[src/rtl/pulse_meter.sv]
// Pulse train meter: synchronises an asynchronous pulse input and reports the high and low
// lengths of each complete period in sys_clk cycles, with a one-cycle valid strobe.
module pulse_meter #(
    parameter int unsigned W           = 4,
    parameter int unsigned SYNC_STAGES = 2   // 2 or 3
) (
    input  logic         sys_clk_i,
    input  logic         sys_rst_ni,
    input  logic         pulse_i,
    output logic [W-1:0] m_meas_o,
    output logic [W-1:0] n_meas_o,
    output logic         meas_valid_o,
    output logic         meas_ovf_o,
    output logic         locked_o
);

    typedef enum logic [1:0] {
        StIdle,
        StHigh,
        StLow
    } state_e;

    localparam logic [W-1:0] CntMax = '1;
    localparam logic [W-1:0] CntOne = W'(1);

    state_e                 state_q, state_d;
    logic [SYNC_STAGES-1:0] sync_q, sync_d;
    logic                   pulse_d_q;
    logic [W-1:0]           cnt_q, cnt_d;
    logic [W-1:0]           high_lat_q, high_lat_d;
    logic                   ovf_acc_q, ovf_acc_d;
    logic [W-1:0]           m_meas_q, m_meas_d;
    logic [W-1:0]           n_meas_q, n_meas_d;
    logic                   meas_ovf_q, meas_ovf_d;
    logic                   meas_valid_q, meas_valid_d;
    logic                   locked_q, locked_d;

    logic pulse_s;
    logic rise;
    logic fall;

    assign sync_d  = {sync_q[SYNC_STAGES-2:0], pulse_i};
    assign pulse_s = sync_q[SYNC_STAGES-1];
    assign rise    = pulse_s & ~pulse_d_q;
    assign fall    = ~pulse_s & pulse_d_q;

    always_comb begin
        state_d      = state_q;
        cnt_d        = cnt_q;
        high_lat_d   = high_lat_q;
        ovf_acc_d    = ovf_acc_q;
        m_meas_d     = m_meas_q;
        n_meas_d     = n_meas_q;
        meas_ovf_d   = meas_ovf_q;
        meas_valid_d = 1'b0;
        locked_d     = locked_q;

        // Any edge restarts the level count at 1 so a level of L cycles reads L at its end.
        if (rise || fall) begin
            cnt_d = CntOne;
        end else if (cnt_q == CntMax) begin
            ovf_acc_d = 1'b1;
        end else begin
            cnt_d = cnt_q + CntOne;
        end

        unique case (state_q)
            StIdle: begin
                if (rise) begin
                    ovf_acc_d = 1'b0;
                    state_d   = StHigh;
                end
            end
            StHigh: begin
                if (fall) begin
                    high_lat_d = cnt_q;
                    state_d    = StLow;
                end
            end
            StLow: begin
                if (rise) begin
                    m_meas_d     = high_lat_q;
                    n_meas_d     = cnt_q;
                    meas_ovf_d   = ovf_acc_q;
                    meas_valid_d = 1'b1;
                    locked_d     = 1'b1;
                    ovf_acc_d    = 1'b0;
                    state_d      = StHigh;
                end
            end
            default: state_d = StIdle;
        endcase
    end

    always_ff @(posedge sys_clk_i or negedge sys_rst_ni) begin
        if (!sys_rst_ni) begin
            state_q      <= StIdle;
            sync_q       <= '0;
            pulse_d_q    <= 1'b0;
            cnt_q        <= '0;
            high_lat_q   <= '0;
            ovf_acc_q    <= 1'b0;
            m_meas_q     <= '0;
            n_meas_q     <= '0;
            meas_ovf_q   <= 1'b0;
            meas_valid_q <= 1'b0;
            locked_q     <= 1'b0;
        end else begin
            state_q      <= state_d;
            sync_q       <= sync_d;
            pulse_d_q    <= pulse_s;
            cnt_q        <= cnt_d;
            high_lat_q   <= high_lat_d;
            ovf_acc_q    <= ovf_acc_d;
            m_meas_q     <= m_meas_d;
            n_meas_q     <= n_meas_d;
            meas_ovf_q   <= meas_ovf_d;
            meas_valid_q <= meas_valid_d;
            locked_q     <= locked_d;
        end
    end

    assign m_meas_o     = m_meas_q;
    assign n_meas_o     = n_meas_q;
    assign meas_ovf_o   = meas_ovf_q;
    assign meas_valid_o = meas_valid_q;
    assign locked_o     = locked_q;

endmodule

[config.mk]
export PLATFORM = ihp-sg13g2
export DESIGN_NAME = pulse_meter
export DESIGN_NICKNAME = d
export VERILOG_FILES = /design/src/rtl/pulse_meter.sv
export SDC_FILE = /design/constraint.sdc
export NUM_CORES = 1
export LEC_CHECK = 0
export BUFFER_PORTS_ARGS = -buffer_cell sg13g2_buf_2
export CAP_MARGIN = 20
export CORE_AREA = 35 35 98 101
export CTS_CLUSTER_DIAMETER = 80
export CTS_CLUSTER_SIZE = 4
export DETAILED_ROUTE_END_ITERATION = 7
export DIE_AREA = 0 0 133 136
export GPL_ROUTABILITY_DRIVEN = 0
export PLACE_DENSITY = 0.67
export RECOVER_POWER = 50
export SLEW_MARGIN = 30
export SYNTH_ARGS = -nofsm -noshare
export SYNTH_HDL_FRONTEND = slang
export SYNTH_SLANG_ARGS = --single-unit
[constraint.sdc]
create_clock -name sys_clk_i -period 1.3 [get_ports sys_clk_i]
set_input_delay 0.13 -clock sys_clk_i [delete_from_list [all_inputs] [get_ports sys_clk_i]]
set_output_delay 0.13 -clock sys_clk_i [all_outputs]
set_load 0.01 [all_outputs]
==> impl_metrics.tcl, run 1 <==
set metrics [dict create \
    status "complete, no violations" \
    ir_drop_v 0.00737 \
    worst-r2r-cell-count 4 \
    slew-limit-headroom_pct 90.9 \
    drtAntennaViolNets 0 \
    fanout_violations 0 \
    grt_antenna_before_repair 0 \
    ys_ff_latch 25 \
    synthSimpleGateAreaFrac_pct 10.2 \
    cp_max_fo 6 \
    postSynthNetCount 68 \
    numClockSinks 25 \
    syn_area_per_cell_um2 26.6 \
    synth-seq-area-share_pct 70.9 \
    die_ar_um2 18100 \
    grt_pass1_wl_um 3730 \
    synthesis.area_um2 1730 \
    most-common-layout-cells "dfrbpq_1 (25), buf_2 (15), mux2_1 (12), buf_1 (7), inv_1 (5)" \
    avgRoutedWirePerCell_um 27.2 \
    metal2_length_um 1240 \
    dp.cells 81 \
    metal4RoutedLength_um 7 \
    input_output_buffers 13 \
    layout.filler_cells 206 \
    synth_xor_xnor_area_share_pct 0 \
    post_synth_num_cell_types 17 \
    ff_latch_area_um2 1220 \
    core.rowCount 16 \
    start_util_pct 45.4 \
    first_pass_detailed_route_iteration_total 4 \
    period_minus_slack_ns 0.968 \
    n_tap_cell 0 \
    hold_path_class "in -> async" \
    multi_input_area_um2 468 \
    max_freq_ghz 1.03 \
    placedInstanceArea_um2 1850 \
    ys_top_cells_by_area "dfrbpq_1 (71%), mux2_1 (13%), o21ai_1 (2.1%)" \
    final_min_period_over_clock_period_pct 74.5 \
    r2r-end "n_meas_o[2]" \
    route.vias.total 532 \
    drc 0 \
    place_hpwl_um 1900 \
    synth_comb_area_leader "multiplexers" \
    finalSetupViolations 0 \
    power_density_over_the_cells_nw_per_um2 955 \
    total_nets_final 92 \
    final_cell_count_no_fill 90 \
    first_global_vias 586 \
    grt_max_degree 9 \
    critical_path_arrival_ns 1.05 \
    track_usage_pct 1.99 \
    routed_via_density 5.91 \
    final_area_um2 1920 \
    metal3_wire_length_um 1210 \
    rsz0062_at_grt "no" \
    numCtsBuffers 5 \
    final_max_slew_viol_count 0 \
    cts_htree_levels 2 \
    criticalPathCategory "reg -> reg" \
    antennaDiodeCount 0 \
    cts_buffer_depth 2 \
    tightest_slew_ns 0.229 \
    worstSetupEndpointType "flip-flop" \
    power_leakage_uw 0.129 \
    yosysWarnings 1 \
    synthCells 65 \
    mostFrequentLayoutCell "dfrbpq_1" \
    die_height_um 136 \
    dr.first_iter.drc_count 9 \
    synth_compound_gate_area_share_pct 3.15 \
    worst_r2r_startpoint "pulse_d_q" \
    insertion_delay_ns 0.20 \
    timing.max_cap.violations 0 \
    area.growth.synth_to_final_pct 11.3 \
    cts_tree "done" \
    finish.utilization_pct 50.6 \
    r2r_slack_ns 0.33 \
    final.setup.tns_ns 0 \
    chipWidth_um 133 \
    drive_gt1_share_pct 21.1 \
    totalWireLength_um 2450 \
    grt_overflow_total 0 \
    cp.required_ns 1.38 \
    post_synth_mux_area_share_pct 13.8 \
    clk_pin_slew_worst_paths_ns 0.07 \
    start_kind "flip-flop" \
    hold-worst-slack_ns 0.125 \
    synth_top_cell_area_share_pct 70.9 \
    clock_skew_ns 0.00836 \
    core_um2 3800 \
    synth_top_area_cell "dfrbpq_1" \
    final_hold_viol_count 0 \
    io_pins 14 \
    root_buffer "buf_2" \
]
-- layout make-up --
class / count / share of cell area [%]
timing repair buffer: 18 / 8.21
clock inverter: 3 / 0.849
multi-input combinational: 37 / 24.3
inverter: 2 / 0.566
sequential: 25 / 63.7
clock buffer: 5 / 2.36
-- how the worst max path moves through the flow --
| stage | startpoint | to | slack [ns] | depth (start not counted) |
|---|---|---|---|---|
| after CTS | pulse_d_q | n_meas_o[2] | 0.32 | 4 |
| after global placement | pulse_d_q | n_meas_o[2] | 0.39 | 4 |
| after global routing | pulse_d_q | n_meas_o[2] | 0.27 | 4 |
| final | pulse_d_q | n_meas_o[2] | 0.33 | 4 |
| after detailed placement | pulse_d_q | n_meas_o[2] | 0.36 | 4 |
| after floorplan | pulse_d_q | m_meas_o[0] | 0.52 | 4 |
-- power breakdown --
| part | internal [uW] | switching [uW] | total (uW) |
|---|---|---|---|
| sequential | 1280 | 70.6 | 1350 |
| combinational | 146 | 102 | 248 |
| clock | 84.2 | 155 | 239 |
-- flip-flops by register name, summed over array words and instances, names as in the netlist --
signal and cells:
cnt_q 4, n_meas_o 4, high_lat_q 4, sync_q 2
ovf_acc_q 1, meas_valid_o 1, meas_ovf_o 1, m_meas_o 4
pulse_d_q 1, locked_o 1, state_q 2
-- synth_stat cells --
library cell / number
a21oi_1: 2
and3_1: 1
buf_8: 1
dfrbpq_1: 25
inv_1: 2
mux2_1: 12
mux2_2: 1
nand2_1: 2
nand2b_1: 3
nand2b_2: 2
nand3_1: 1
nand4_1: 2
nor2_1: 2
nor2b_1: 2
nor3_1: 2
o21ai_1: 4
or2_2: 1
-- kinds of logic (layout without fill, tap and decap cells) --
logic type | after synthesis | in the layout
simple gates | 18 | 18
compound gates | 6 | 6
mux | 13 | 13
buf+inv | 3 | 28
flops | 25 | 25
-- per-layer routing --
metal | vias to the layer above | track usage [%] | share of wire (%)
Metal2 | 234 | 4.44 | 50
Metal3 | 4 | 3.60 | 49
Metal4 | 0 | 0 | 0.29
Metal1 | 294 | - | -
Metal5 | - | 0 | 0
-- metrics by stage --
| step | power [uW] | worst slack (ns) |
|---|---|---|
| floorplan | 1500 | 0.522 |
| global placement | 1630 | 0.391 |
| detailed placement | 1640 | 0.360 |
| CTS | 1870 | 0.322 |
| global route | 1910 | 0.268 |
| finish | 1840 | 0.332 |
-- what timing repair did --
item	CTS	global route
setup buffers	0	0
endpoints found under the hold margin	1	0
hold buffers	1	0
resized for setup	0	0
-- critical path, stage by stage (launching register included) --
cell      delay [ns]
dfrbpq_1        0.20
nand2b_2        0.13
or2_2           0.19
buf_1           0.16
mux2_1          0.16
Note: power is estimated with default switching activity, not from simulation.
==> inputs of run 2 (changes only) <==
--- a/config.mk
+++ b/config.mk
@@ -5,6 +5,7 @@
 export SDC_FILE = /design/constraint.sdc
 export NUM_CORES = 1
 export LEC_CHECK = 0
+export ABC_AREA = 1
 export BUFFER_PORTS_ARGS = -buffer_cell sg13g2_buf_2
 export CAP_MARGIN = 20
 export CORE_AREA = 35 35 98 101
@@ -13,7 +14,7 @@
 export DETAILED_ROUTE_END_ITERATION = 7
 export DIE_AREA = 0 0 133 136
 export GPL_ROUTABILITY_DRIVEN = 0
-export PLACE_DENSITY = 0.67
+export PLACE_DENSITY = 0.71
 export RECOVER_POWER = 50
 export SLEW_MARGIN = 30
 export SYNTH_ARGS = -nofsm -noshare
==> constraint.sdc (replaced) <==
create_clock -name sys_clk_i -period 0.8 [get_ports sys_clk_i]
set_input_delay 0.08 -clock sys_clk_i [delete_from_list [all_inputs] [get_ports sys_clk_i]]
set_output_delay 0.08 -clock sys_clk_i [all_outputs]
set_load 0.01 [all_outputs]
==> impl_metrics.tcl, run 2 <==
set metrics [dict create \
    total_nets_final 128 \
    ff_latch_area_um2 1230 \
    hold_path_class "in -> async" \
    criticalPathCategory "reg -> reg" \
    synth_ff_type "dfrbpq_1" \
    metal4RoutedLength_um 26 \
    area.growth.synth_to_final_pct 16.2 \
    final_max_slew_viol_count 0 \
    final_area_um2 2060 \
    synth.most_common_cell "dfrbpq_1" \
    insertion_delay_ns 0.20 \
    clk_pin_slew_worst_paths_ns 0.08 \
    post_synth_num_cell_types 17 \
    power_leakage_uw 0.120 \
    cp_max_fo 5 \
    timing.max_cap.violations 0 \
    yosysWarnings 1 \
    postSynthNetCount 94 \
    die_ar_um2 18100 \
    syn_area_per_cell_um2 19.5 \
    die_height_um 136 \
    layout.filler_cells 204 \
    chipWidth_um 133 \
    grt_overflow_total 0 \
    critical_path_arrival_ns 0.86 \
    final_min_period_over_clock_period_pct 97.9 \
    synth_top_cell_area_share_pct 68.9 \
    final_cell_count_no_fill 126 \
    ys_top_cells_by_area "dfrbpq_1 (69%), o21ai_1 (8.2%), nand2_1 (7.4%)" \
    critical-path-top-cell-by-count "nand2_2" \
    period_minus_slack_ns 0.783 \
    critical_path.cell_chain "inv_4 -> nand2_2 -> nor2_2 -> nand2_2 -> buf_2 -> o21ai_1" \
    metal2_length_um 1380 \
    tightest_slew_ns 0.222 \
    finalSetupViolations 0 \
    grt_pass1_wl_um 4020 \
    synthCells 91 \
    cts_buffer_depth 2 \
    place_hpwl_um 2080 \
    dr.first_iter.drc_count 22 \
    top_signal_layer_used "Metal4" \
    delay_of_the_slowest_cell_on_the_worst_path_ns 0.22 \
    total_power_uw 3030 \
    ir_drop_v 0.0122 \
    delay_heaviest_family_cp "flip-flops" \
    totalWireLength_um 2670 \
    cts_tree "done" \
    placedInstanceArea_um2 1960 \
    multi_input_area_um2 437 \
    final_hold_viol_count 0 \
    numClockSinks 25 \
    first_global_vias 649 \
    core_um2 3800 \
    ys_ff_latch 25 \
    core.rowCount 16 \
    cp_slowest_cell "dfrbpq_2" \
    finish.utilization_pct 54.3 \
    clock_skew_ns 0.00819 \
    first_pass_detailed_route_iteration_total 4 \
    root_buffer "buf_2" \
    grt_antenna_before_repair 0 \
    most-common-layout-cells "dfrbpq_1 (23), buf_2 (19), nand2_1 (18), o21ai_1 (16), inv_1 (14)" \
    synthesis.area_um2 1780 \
    track_usage_pct 2.10 \
    route.vias.total 681 \
    synth-seq-area-share_pct 68.9 \
    input_output_buffers 13 \
    max_freq_ghz 1.28 \
    dp.cells 115 \
    drc 0 \
    drive_gt1_share_pct 21.4 \
    cp.buffers_inverters 2 \
    cp.required_ns 0.87 \
    worstSetupEndpointType "flip-flop" \
    start_kind "flip-flop" \
    synth_top_area_cell "dfrbpq_1" \
    fanout_violations 0 \
    metal3_wire_length_um 1270 \
    cts_htree_levels 2 \
    mostFrequentLayoutCell "dfrbpq_1" \
    antennaDiodeCount 0 \
    slew-limit-headroom_pct 91.1 \
    synth_top_cells_by_count "dfrbpq_1 (25), nand2_1 (18), o21ai_1 (16)" \
    routed_via_density 5.40 \
    numCtsBuffers 5 \
    hold-worst-slack_ns 0.133 \
    status "complete, no violations" \
    drtAntennaViolNets 0 \
    rsz0062_at_grt "yes" \
    n_tap_cell 0 \
    io_pins 14 \
    start_util_pct 46.7 \
    grt_max_degree 9 \
    power_density_over_the_cells_nw_per_um2 1470 \
    avgRoutedWirePerCell_um 21.2 \
]
run 2: final timing paths:
check | startpoint | endpoint | slack [ns] | cells past startpoint
max | pulse_d_q | m_meas_o[0] | 0.02 | 6
max reg2reg | pulse_d_q | m_meas_o[0] | 0.02 | 6
max in group asynchronous | sys_rst_ni | m_meas_o[1] | 0.27 | 3
min | sys_rst_ni | high_lat_q[2] | 0.13 | 1
min in group sys_clk_i | sync_q[0] | sync_q[1] | 0.21 | 0
min reg2reg | sync_q[0] | sync_q[1] | 0.21 | 0
run 2: what timing repair did:
action / CTS / global route
endpoints found under the setup margin: 9 / 13
resized for setup: 2 / 4
hold buffers: 1 / 0
setup buffers: 0 / 2
gates cloned: 0 / 0
hold endpoints to repair: 1 / 0
run 2: kinds of logic after synthesis:
kind of cell / after synthesis / synth area share [%]
AOI/OAI and AO/OA: 18 / 9.40
xor gates and xnor gates: 1 / 0.817
buffers and inverters: 15 / 6.44
DFF: 25 / 68.9
and+or+nand+nor: 32 / 14.4
run 2: layer usage:
layer   vias up  track usage [%]
Metal5        -                0
Metal2      299             4.82
Metal1      374                -
Metal3        8             3.71
Metal4        0                0
run 2: stage by stage:
step | setup WS (ns) | TNS (ns)
after floorplan | 0.121 | 0
after detailed placement | 0.00627 | 0
after global placement | 0.0547 | 0
after global routing | -0.0297 | -0.174
after CTS | 0.00362 | 0
final | 0.0169 | 0
run 2: worst register-to-register path: stages (launching register included):
cell and delay (ns):
dfrbpq_2 0.22, inv_4 0.03, nand2_2 0.05, nor2_2 0.07
nand2_2 0.08, buf_2 0.11, o21ai_1 0.09
run 2: area by class of cell:
class / instances / area share, %
sequential: 25 / 59.5
multi-input combinational: 51 / 21.2
timing repair buffer: 30 / 12.9
inverter: 12 / 3.43
clock buffer: 5 / 2.20
clock inverter: 3 / 0.791
run 2: report_power, final:
group,internal [uW],switching [uW]
Clock,137,254
Sequential,2080,106
Combinational,210,243
